### config.mk
export PLATFORM = ihp-sg13g2
export DESIGN_NAME = rng_arbiter_flat
export DESIGN_NICKNAME = d
export VERILOG_FILES = /design/src/rtl/rng_arbiter_if.sv /design/src/rtl/rng_arbiter.sv /design/src/flat_wrapper.sv
export SDC_FILE = /design/constraint.sdc
export NUM_CORES = 1
export LEC_CHECK = 0
export BUFFER_PORTS_ARGS = -buffer_cell sg13g2_buf_4
export CORE_MARGIN = 20
export CORE_UTILIZATION = 35
export DETAILED_ROUTE_END_ITERATION = 6
export PLACE_DENSITY_LB_ADDON = 0.15
export SLEW_MARGIN = 5
export SYNTH_ARGS = -nofsm -noshare
export SYNTH_HDL_FRONTEND = slang
export SYNTH_SLANG_ARGS = --single-unit
### constraint.sdc
create_clock -name clock -period 1.31 [get_ports clock]
set_input_delay 0.131 -clock clock [delete_from_list [all_inputs] [get_ports clock]]
set_output_delay 0.131 -clock clock [all_outputs]
set_load 0.02 [all_outputs]
### src/rtl/rng_arbiter_if.sv
// Request/delivery bus between the requesters, the shared randomGenerator and rng_arbiter.
// The arbiter connects through the slave modport; the requester/generator side uses master.
interface rng_arbiter_if #(
  parameter int unsigned NREQ = 4
);

  logic [NREQ-1:0] req;
  logic [NREQ-1:0] req_4bit;
  logic [NREQ-1:0] gnt;
  logic [NREQ-1:0] rnd_valid;
  logic [15:0]     rnd_data;
  logic            rng_err;
  logic            en_rng;
  logic [15:0]     rng_out;
  logic [15:0]     rng_out_4bit;
  logic            rng_done;

  modport slave (
    input  req,
    input  req_4bit,
    input  rng_out,
    input  rng_out_4bit,
    input  rng_done,
    output gnt,
    output rnd_valid,
    output rnd_data,
    output rng_err,
    output en_rng
  );

  modport master (
    output req,
    output req_4bit,
    output rng_out,
    output rng_out_4bit,
    output rng_done,
    input  gnt,
    input  rnd_valid,
    input  rnd_data,
    input  rng_err,
    input  en_rng
  );

endinterface

### src/rtl/rng_arbiter.sv
// Round-robin sharing of one randomGenerator LFSR among NREQ requesters.
// Sequences en_rng/done, returns the 16-bit or 4-bit value to the winner, and flags a stuck generator.
module rng_arbiter #(
  parameter int unsigned NREQ    = 4,
  parameter int unsigned TIMEOUT = 15
) (
  input logic           clock,
  input logic           nrst,
  rng_arbiter_if.slave  bus
);

  localparam int unsigned PW = (NREQ > 1) ? $clog2(NREQ) : 1;
  localparam int unsigned CW = $clog2(TIMEOUT);
  localparam int unsigned DW = 16;

  typedef enum logic [1:0] {
    IDLE  = 2'd0,
    ISSUE = 2'd1,
    WAIT  = 2'd2
  } state_t;

  state_t          state_q, state_d;
  logic [NREQ-1:0] gnt_q, gnt_d;
  logic [PW-1:0]   win_q, win_d;
  logic            sel_q, sel_d;
  logic [PW-1:0]   ptr_q, ptr_d;
  logic [CW-1:0]   cnt_q, cnt_d;
  logic            en_rng_q, en_rng_d;
  logic [NREQ-1:0] rnd_valid_q, rnd_valid_d;
  logic [DW-1:0]   rnd_data_q, rnd_data_d;
  logic            rng_err_q, rng_err_d;

  logic            found;
  logic [PW-1:0]   pick;
  int unsigned     scan;
  logic            finish;

  // First pending request at or above ptr, wrapping around.
  always_comb begin
    found = 1'b0;
    pick  = '0;
    scan  = 0;
    for (int unsigned i = 0; i < NREQ; i++) begin
      scan = 32'(ptr_q) + i;
      if (scan >= NREQ) begin
        scan = scan - NREQ;
      end
      if (!found && bus.req[PW'(scan)]) begin
        found = 1'b1;
        pick  = PW'(scan);
      end
    end
  end

  always_ff @(posedge clock) begin
    if (!nrst) begin
      state_q     <= IDLE;
      gnt_q       <= '0;
      win_q       <= '0;
      sel_q       <= 1'b0;
      ptr_q       <= '0;
      cnt_q       <= '0;
      en_rng_q    <= 1'b0;
      rnd_valid_q <= '0;
      rnd_data_q  <= '0;
      rng_err_q   <= 1'b0;
    end else begin
      state_q     <= state_d;
      gnt_q       <= gnt_d;
      win_q       <= win_d;
      sel_q       <= sel_d;
      ptr_q       <= ptr_d;
      cnt_q       <= cnt_d;
      en_rng_q    <= en_rng_d;
      rnd_valid_q <= rnd_valid_d;
      rnd_data_q  <= rnd_data_d;
      rng_err_q   <= rng_err_d;
    end
  end

  always_comb begin
    state_d     = state_q;
    gnt_d       = gnt_q;
    win_d       = win_q;
    sel_d       = sel_q;
    ptr_d       = ptr_q;
    cnt_d       = cnt_q;
    en_rng_d    = 1'b0;
    rnd_valid_d = '0;
    rnd_data_d  = rnd_data_q;
    rng_err_d   = rng_err_q;
    finish      = 1'b0;

    case (state_q)
      IDLE: begin
        if (found) begin
          gnt_d    = NREQ'(1) << pick;
          win_d    = pick;
          sel_d    = bus.req_4bit[pick];
          en_rng_d = 1'b1;
          state_d  = ISSUE;
        end
      end

      ISSUE: begin
        cnt_d   = '0;
        state_d = WAIT;
      end

      WAIT: begin
        if (bus.rng_done) begin
          rnd_data_d = sel_q ? bus.rng_out_4bit : bus.rng_out;
          finish     = 1'b1;
        end else if (cnt_q == CW'(TIMEOUT - 1)) begin
          // Generator never answered: hand back zero and latch the error.
          rnd_data_d = '0;
          rng_err_d  = 1'b1;
          finish     = 1'b1;
        end else begin
          cnt_d = cnt_q + 1'b1;
        end
      end

      default: begin
        state_d = IDLE;
      end
    endcase

    if (finish) begin
      rnd_valid_d = gnt_q;
      gnt_d       = '0;
      ptr_d       = (win_q == PW'(NREQ - 1)) ? '0 : win_q + 1'b1;
      state_d     = IDLE;
    end
  end

  assign bus.gnt       = gnt_q;
  assign bus.en_rng    = en_rng_q;
  assign bus.rnd_valid = rnd_valid_q;
  assign bus.rnd_data  = rnd_data_q;
  assign bus.rng_err   = rng_err_q;

endmodule
### src/flat_wrapper.sv
// flat-port wrapper written by rule: the top's interface ports become plain ports
module rng_arbiter_flat 
#(
  parameter int unsigned NREQ    = 4,
  parameter int unsigned TIMEOUT = 15
)
  (clock, nrst, bus_req, bus_req_4bit, bus_rng_out, bus_rng_out_4bit, bus_rng_done, bus_gnt, bus_rnd_valid, bus_rnd_data, bus_rng_err, bus_en_rng);
  rng_arbiter_if #(.NREQ(NREQ)) bus_i ();
  input logic clock;
  input logic nrst;
  input wire logic [$bits(bus_i.req)-1:0] bus_req;
  input wire logic [$bits(bus_i.req_4bit)-1:0] bus_req_4bit;
  input wire logic [$bits(bus_i.rng_out)-1:0] bus_rng_out;
  input wire logic [$bits(bus_i.rng_out_4bit)-1:0] bus_rng_out_4bit;
  input wire logic [$bits(bus_i.rng_done)-1:0] bus_rng_done;
  output wire logic [$bits(bus_i.gnt)-1:0] bus_gnt;
  output wire logic [$bits(bus_i.rnd_valid)-1:0] bus_rnd_valid;
  output wire logic [$bits(bus_i.rnd_data)-1:0] bus_rnd_data;
  output wire logic [$bits(bus_i.rng_err)-1:0] bus_rng_err;
  output wire logic [$bits(bus_i.en_rng)-1:0] bus_en_rng;
  assign bus_i.req = bus_req;
  assign bus_i.req_4bit = bus_req_4bit;
  assign bus_i.rng_out = bus_rng_out;
  assign bus_i.rng_out_4bit = bus_rng_out_4bit;
  assign bus_i.rng_done = bus_rng_done;
  assign bus_gnt = bus_i.gnt;
  assign bus_rnd_valid = bus_i.rnd_valid;
  assign bus_rnd_data = bus_i.rnd_data;
  assign bus_rng_err = bus_i.rng_err;
  assign bus_en_rng = bus_i.en_rng;
  rng_arbiter #(.NREQ(NREQ), .TIMEOUT(TIMEOUT)) u_core (.clock(clock), .nrst(nrst), .bus(bus_i));
endmodule
==> Yosys cells after proc, flatten, opt, wreduce, memory -nomap -nowiden <==
Cells that the tools add are included.
{ "totals": {"mem_count": 0, "in_bits": 43, "output_inout_bits": 26, "reg_bits": 37, "word_cells": 91, "mem_bits_rw": 0, "mem_bits_ro": 0, "latchBits": 0} }
{ "op_classes": {"muxes": 35, "eq_ne": 7, "n_reduce_logical": 17, "add_sub_neg": 9, "n_shift": 1, "bitwise": 3, "n_mul": 0, "div_mod_pow": 0, "n_lt_le_gt_ge": 9} }
{ "op_table": {"columns": ["op", "count"], "rows": [
  ["$mux 16", 3],
  ["$mux 2", 10],
  ["$lt 2x3->1 const B", 5],
  ["$mux 1", 13],
  ["$bmux 1 s2", 5],
  ["$reduce_and 2->1", 5],
  ["$ge 3x3->1 const B", 3],
  ["$mux 4", 2],
  ["$pmux 4 s2", 1],
  ["$sub 2x1->2 const B", 4],
  ["$add 2x2->3 const B", 2],
  ["$pmux 2 s3", 1],
  ["$reduce_and 3->1", 2],
  ["$add 4x1->4 const B", 1],
  ["$eq 2x2->1 const B", 2],
  ["$eq 4x4->1 const B", 1],
  ["$ne 2x2->1 const B", 2],
  ["$reduce_bool 2->1", 2],
  ["$shl 1x2->4 const A", 1],
  ["$add 2x1->3 const B", 1],
  ["$ge 2x3->1 const B", 1],
  ["$logic_and 1x1->1", 3],
  ["$logic_not 1->1", 3],
  ["$not 1->1", 3],
  ["other kinds (5)", 5]
]} }

==> Logic depth before layout (Yosys ltp) <==
Gate-level depths: netlist of run 1.
{ "depth": {"depth_word": 16, "mapped_depth": 6, "depth_no_buf": 5} }

==> Worst setup path before layout of run 1 <==
OpenSTA, ideal clock, no wires.
{ "synth_timing": {"path_type": "register to register", "from": "register u_core.cnt_q[0]", "to": "register u_core.rnd_data_q[10], in the netlist u_core.bus.rnd_data[10]", "setup_ns": 0.118, "arrival_ns": 0.875, "path_slack_ns": 0.317, "path_stages_with_launch": 7, "path_cell_list": "dfrbpq_1 > nand2b_1 > o21ai_1 > a21oi_2 > buf_4 > a22oi_1 > inv_1"} }
{ "synth_between": {"elab_chain_cells": 3} }
{ "synth_lines": {"columns": ["element", "line_no", "rtl"], "rows": [
  ["start: declaration", "rng_arbiter.sv:27", "logic [CW-1:0] cnt_q, cnt_d;"],
  ["start signal: assignment", "rng_arbiter.sv:73", "cnt_q <= cnt_d;"],
  ["$eq 4x4->1", "rng_arbiter.sv:114", "end else if (cnt_q == CW'(TIMEOUT - 1)) begin"],
  ["$reduce_bool 2->1 (no source line)", null, null],
  ["$reduce_and 2->1 (no source line)", null, null],
  ["end signal: assignment", "rng_arbiter.sv:76", "rnd_data_q <= rnd_data_d;"],
  ["end: declaration", "rng_arbiter.sv:30", "logic [DW-1:0] rnd_data_q, rnd_data_d;"]
]} }
No other way between the ends.
A chain may end at the register's enable or synchronous reset.

==> Final worst setup path of run 1 <==
{ "layout_timing": {"from": "register u_core.cnt_q[0]", "to": "register u_core.gnt_q[0], in the netlist u_core.bus.gnt[0]"} }
{ "layout_between": {"elab_chain_cells": 5} }
{ "layout_lines": {"columns": ["element", "line_no", "rtl"], "rows": [
  ["$eq 4x4->1", "rng_arbiter.sv:114", null],
  ["$mux 1", "rng_arbiter.sv:114", null],
  ["$mux 1", "rng_arbiter.sv:111", "if (bus.rng_done) begin"],
  ["$mux 1", "rng_arbiter.sv:94", "case (state_q)"],
  ["$reduce_or 2->1 (no source line)", null, null],
  ["end signal: assignment", "rng_arbiter.sv:69", "gnt_q <= gnt_d;"],
  ["end: declaration", "rng_arbiter.sv:23", "logic [NREQ-1:0] gnt_q, gnt_d;"]
]} }
No other way between the ends.

==> impl_metrics.json, run 1 <==
{
  "rsz0062_at_grt": "false",
  "start_kind": "register",
  "critPathCaptureType": "register",
  "min_period_over_period_pct": 83.97,
  "h-tree-depth": 3,
  "seq_area_mm2": 0.001813,
  "finalSetupTns_ps": 0,
  "seq_area_frac_synth_pct": 51.99,
  "hold_class": "input pin to register",
  "slew_violations": 0,
  "reg2reg_from": "u_core.cnt_q[0]",
  "crit_type": "register to register",
  "cts_buffers": 9,
  "cts_repair_resize_count": 0,
  "clock_skew_ps": 5.428,
  "reg2reg_to": "u_core.bus.gnt[0]",
  "num-nets-final": 372,
  "io_pins": 69,
  "cts_hold_buf": 0,
  "hpwl_um": 6171,
  "num_rows": 25,
  "antenna_found_initial": 0,
  "cts-root-buf": "buf_4",
  "irDropWorstVdd_v": 0.004402,
  "synth.most_common_cell": "dfrbpq_1",
  "min_to": "u_core.bus.rng_err",
  "cp_max_fo": 6,
  "setup_viol": 0,
  "synth_top_cells_by_count": "dfrbpq_1, inv_1, a22oi_1",
  "placed_area_mm2": 0.004759,
  "avgSynthCellArea_um2": 16.93,
  "tightest_slew_ps": 312.7,
  "drtAntennaViolNets": 0,
  "clock_latency_ps": 230,
  "status": "complete, no violations",
  "wl_per_cell_um": 22.46,
  "cts_tree": "done",
  "grt_pass1_wl_um": 11560,
  "post-cts-setup-buffers": 0,
  "rrSetupSlack_ps": 210,
  "cts_sinks": 37,
  "die-area_mm2": 0.01955,
  "p_per_area_mw_per_mm2": 497.8,
  "die_h_um": 139.8,
  "clk_pin_slew_ps": 40,
  "synthTopCellsByArea": "dfrbpq_1, mux2_1, a22oi_1",
  "synth.distinct_cells": 27,
  "critPathRequiredTime_ps": 1410,
  "cts_buffer_depth": 2,
  "fillers": 575,
  "coreArea_mm2": 0.009390,
  "gp_congestion": 0.5054,
  "p_leak_uw": 0.3009,
  "io_buffers": 68,
  "antenna_cells": 0,
  "gr-total-overflow": 0,
  "n_tap_cell": 0,
  "hold_start": "nrst",
  "post-route-min-period_ps": 1100,
  "synth_top_area_share_pct": 51.99,
  "firstDrtPassIters": 4,
  "multiInputGateArea_mm2": 0.001428,
  "totalWireLength_um": 7412,
  "grt_pass1_vias": 1758,
  "area_growth_pct": 41.36,
  "drt_iter0_drc": 108,
  "drv_fanout": 0,
  "max-cap-violations": 0,
  "synth_warnings": 1,
  "drcViolationCount": 0,
  "grt_max_degree": 9,
  "ff2ff_path_depth": 7,
  "synthCells": 206,
  "grtUsageTotal_pct": 5.445,
  "vias": 1690,
  "dp_slack_ps": 128.4,
  "yosys.area.top_type": "dfrbpq_1",
  "max_clock_freq_mhz": 909.1,
  "die_x_um": 139.8,
  "fin_area_mm2": 0.004930,
  "holdPathStages": 3,
  "relSlewSlack_pct": 87.53,
  "ys.flop_type": "dfrbpq_1",
  "start_util_pct": 37.14,
  "critPathArrivalTime_ps": 1200,
  "finalHoldViolCount": 0,
  "layout-drive-gt1-share_pct": 25.15,
  "ys_ff_latch": 37,
  "setup_slack_ps": 210.0,
  "netlist_area_mm2": 0.003487,
  "via_per_inst": 5.121
}
## cells in the final DEF, fill, tap and decap left out, drive strengths merged, types with 6 or more instances in the layout
cell    Yosys  routed
nor2b       6       6
a22oi      19      19
nand2      11      11
inv        30      33
a21oi      10      10
mux2       16      16
o21ai      13      13
and2       10      10
nand2b     11      11
buf         8      93
nand3b      7       7
tiehi       1      37
dfrbpq     37      37
## per-layer routing
metal   vias up  track usage (%)  wire [µm]
Metal1      946                -          -
Metal2      736            14.11       4159
Metal3        8            8.378       3222
Metal4        0                0         31
Metal5        -                0          0
## metrics by stage
stage               cells  hold WS (ps)  total power [µW]  util (%)
floorplan             242         215.6              1806         -
global placement      315         286.5              1953     50.69
detailed placement    315         279.5              1954     50.69
CTS                   327         63.12              2478     52.25
global route          330         58.33              2555     52.50
finish                330         72.74              2454     52.50
## kinds of logic (layout without fill, tap and decap cells)
| kind of cell | count (synthesis) | count (layout) | synth area share, % |
|---|---|---|---|
| XOR/XNOR | 1 | 1 | 0.4163 |
| flip-flops | 37 | 37 | 51.99 |
| other | 1 | 37 | 0.2082 |
| buffers and inverters | 38 | 126 | 6.869 |
| AO/OA/AOI/OAI | 47 | 47 | 14.08 |
| AND/OR/NAND/NOR | 66 | 66 | 18.11 |
| multiplexers | 16 | 16 | 8.326 |
## critical path, cell delays in order, from the launching register on
cell	delay, ps
dfrbpq_1	230
nand2b_1	110
o21ai_1	60
buf_2	100
a21oi_2	140
buf_1	170
nand2_1	90
o21ai_1	90
## flip-flops by register name, summed over array words and instances (netlist names)
name,cells
u_core.bus.rng_err,1
u_core.ptr_q,2
u_core.sel_q,1
u_core.state_q,2
u_core.cnt_q,4
u_core.bus.en_rng,1
u_core.bus.rnd_data,16
u_core.win_q,2
u_core.bus.rnd_valid,4
u_core.bus.gnt,4
## where the power goes
| part | internal (µW) | total (µW) | switching (µW) |
|---|---|---|---|
| clock network | 258 | 519 | 260 |
| registers | 1580 | 1600 | 19.9 |
| logic | 186 | 333 | 147 |
## cell type report
class,count,share of cell area (%)
Sequential cell,37,36.77
Inverter,30,3.312
Multi-Input combinational cell,130,28.97
Clock inverter,3,0.3312
Timing Repair Buffer,84,22.52
Clock buffer,9,2.650
Tie cell,37,5.447
## how the worst max path moves through the flow
stage,to,from,cells after the start
2_1_floorplan,u_core.bus.rnd_data[10],u_core.cnt_q[0],6
3_3_place_gp,u_core.bus.rnd_data[10],u_core.cnt_q[1],6
3_5_place_dp,u_core.bus.rnd_data[15],u_core.cnt_q[1],6
4_1_cts,u_core.bus.rnd_data[9],u_core.cnt_q[1],6
5_1_grt,u_core.bus.rnd_data[14],u_core.cnt_q[1],7
6_report,u_core.bus.gnt[0],u_core.cnt_q[0],7
Power figures use the tool's default switching activity.
==> run 2, diff against run 1 <==
- ABC_AREA: not set -> 1
- clock period: 1.31 -> 1.2 ns (I/O delays scaled with it)
==> run 2 against run 1 <==
Compared with the run above: the run now ends with setup timing unresolved; total power is 16% higher; synthesized area grew 4.3%; cell count is 17% higher; critical path depth increased by 4; sequential share of layout area shrank 3.2 points; critical path type unchanged.
==> impl_metrics.json, run 2 <==
{
  "status": "finished, violations left",
  "violations": "setup timing",
  "via_per_inst": 4.948,
  "synth_top_area_share_pct": 49.85,
  "vias": 1910,
  "die_h_um": 141.9,
  "power.share.clock_pct": 19.7,
  "critPathArrivalTime_ps": 1310,
  "die_x_um": 141.9,
  "switchingPower_uw": 580.1,
  "seq_area_mm2": 0.001814,
  "fin_hold_ws_ps": 77.94,
  "die-area_mm2": 0.02014,
  "cpPeakStageDelay_ps": 210,
  "ys_ff_latch": 37,
  "drv_fanout": 0,
  "clock_latency_ps": 220,
  "relSlewSlack_pct": 92.79,
  "start_util_pct": 36.36,
  "ys.flop_type": "dfrbpq_1",
  "drtAntennaViolNets": 0,
  "num_rows": 26,
  "setup_slack_ps": -9.446,
  "rsz0062_at_grt": "true",
  "synth.distinct_cells": 26,
  "p_int_uw": 2273,
  "avgSynthCellArea_um2": 14.72,
  "largest_register_ffs": 16,
  "setup_viol": 3,
  "io_pins": 69,
  "gp_congestion": 0.5225,
  "io_buffers": 68,
  "totalWireLength_um": 8060,
  "max-cap-violations": 0,
  "critPathCaptureType": "register",
  "critPathRequiredTime_ps": 1300,
  "num-nets-final": 428,
  "yosys.area.top_type": "dfrbpq_1",
  "seq_area_frac_synth_pct": 49.85,
  "synth_top_cells_by_count": "nand2_1, dfrbpq_1, o21ai_1",
  "critical-path-top-delay-family": "simple AND/OR/NAND/NOR gates",
  "layout-drive-gt1-share_pct": 33.94,
  "final_common_cell": "buf_4",
  "cts-root-buf": "buf_4",
  "area_growth_pct": 48.45,
  "p_per_area_mw_per_mm2": 528.7,
  "h-tree-depth": 3,
  "n_tap_cell": 0,
  "synthCells": 247,
  "coreArea_mm2": 0.01000,
  "p_leak_uw": 0.3171,
  "hold_class": "input pin to register",
  "finalHoldViolCount": 0,
  "cts_buffer_depth": 2,
  "firstDrtPassIters": 4,
  "cp_max_fo": 8,
  "cp_slowest_cell": "dfrbpq_2",
  "drt_iter0_drc": 93,
  "post-route-min-period_ps": 1209,
  "max_clock_freq_mhz": 826.8,
  "rrSetupSlack_ps": -9,
  "min_period_over_period_pct": 100.8,
  "crit_top_cell": "nand2_1",
  "grt_pass1_vias": 2005,
  "layout_common_cells": "buf_4, tiehi, dfrbpq_1",
  "crit_chain": "buf_8 -> xor2_1 -> buf_1 -> nand2_1 -> nand2_1 -> nand2_1 -> nand3_1 -> nand2_2 -> inv_2 -> nand3_1 -> a21oi_2",
  "irDropWorstVdd_v": 0.007399,
  "grt_max_degree": 9,
  "power_uw": 2854,
  "antenna_cells": 0,
  "cts_buffers": 9,
  "synth_warnings": 1,
  "tightest_slew_ps": 180.8,
  "wl_per_cell_um": 20.88,
  "grtUsageTotal_pct": 5.600,
  "hpwl_um": 6540,
  "cts_sinks": 37,
  "grt_pass1_wl_um": 12350,
  "clock_skew_ps": 3.346,
  "share_seq_of_total_power_pct": 62.1,
  "critical_path.n_buffers_inverters": 3,
  "slew_violations": 0,
  "netlist_area_mm2": 0.003636,
  "antenna_found_initial": 0,
  "gr-total-overflow": 0,
  "fillers": 602,
  "clk_pin_slew_ps": 40,
  "start_kind": "register",
  "multiInputGateArea_mm2": 0.001742,
  "synth.most_common_cell": "nand2_1",
  "p_comb_share_pct": 18.2,
  "crit_type": "register to register",
  "drcViolationCount": 0,
  "dp.cells": 364,
  "swShare_pct": 20.33,
  "synthTopCellsByArea": "dfrbpq_1, nand2_1, o21ai_1",
  "cts_tree": "done",
  "fin_cells": 386
}
## run 2: cell count changes after synthesis, moves of 8 or more
cell     delta
nand2_1    +30
nor2_1     +18
a22oi_1    -17
mux2_1     -16
nor3_1     +15
a21o_1     +13
inv_1      -12
o21ai_1    +12
and2_1      -9
nand3_1     +8
## run 2: routing by layer
metal   global-route usage (%)  wire length, µm  vias to the layer above
Metal5                       0                0                        -
Metal1                       -                -                     1077
Metal3                   8.624             3328                       25
Metal2                   14.49             4579                      808
Metal4                       0              152                        0
## run 2: per-stage QoR
stage          utilization [%]  setup slack [ps]  setup TNS, ps  instance area, µm²
2_1_floorplan                -             70.78              0                3897
6_report                 53.97            -9.446         -20.88                5398
3_3_place_gp             49.82            -18.58         -19.12                4982
4_1_cts                  52.18            -7.534         -7.534                5218
5_1_grt                  53.97            -115.3         -426.4                5398
3_5_place_dp             49.82            -50.77         -54.67                4982
## run 2: cell type report
type                            instances  area share (%)
Clock inverter                          3          0.3025
Clock buffer                            9           2.420
Multi-Input combinational cell        178           32.27
Tie cell                               37           4.975
Timing Repair Buffer                  101           23.83
Sequential cell                        37           33.61
Inverter                               21           2.588
## run 2: cell families (layout without fill, tap and decap cells)
| group | after synthesis | in the layout | synth area share [%] |
|---|---|---|---|
| and+or+nand+nor | 126 | 126 | 28.74 |
| AOI/OAI and AO/OA | 48 | 48 | 13.62 |
| DFF | 37 | 37 | 49.85 |
| buffers and inverters | 31 | 134 | 5.988 |
| xor gates and xnor gates | 4 | 4 | 1.597 |
| other | 1 | 37 | 0.1996 |
## run 2: path summary, 6_finish.rpt
path         depth (start not counted)              start                      end
max                                 11    u_core.ptr_q[0]             u_core.sel_q
min                                  3               nrst          u_core.cnt_q[0]
max reg2reg                         11    u_core.ptr_q[0]             u_core.sel_q
min reg2reg                          1  u_core.bus.gnt[0]  u_core.bus.rnd_valid[0]
## run 2: tightest hold or removal path: cells and delay by family
kind | cells | cell delay, ps
buffers and inverters | 1 | 80
AOI/OAI and AO/OA | 2 | 70
## run 2: what timing repair did
item | CTS | global route
resized for setup | 10 | 35
setup buffers | 5 | 5
cloned | 0 | 0
setup endpoints to repair | 4 | 30
pin swaps | 4 | 15
hold buffers | 0 | 0
## run 2: power groups by stage
stage                     logic (µW)  clock network (µW)  registers [µW]
after floorplan                  251                   0            1800
after global routing             570                 626            1780
final                            520                 561            1770
after CTS                        473                 584            1770
after global placement           444                   0            1790
after detailed placement         449                   0            1790
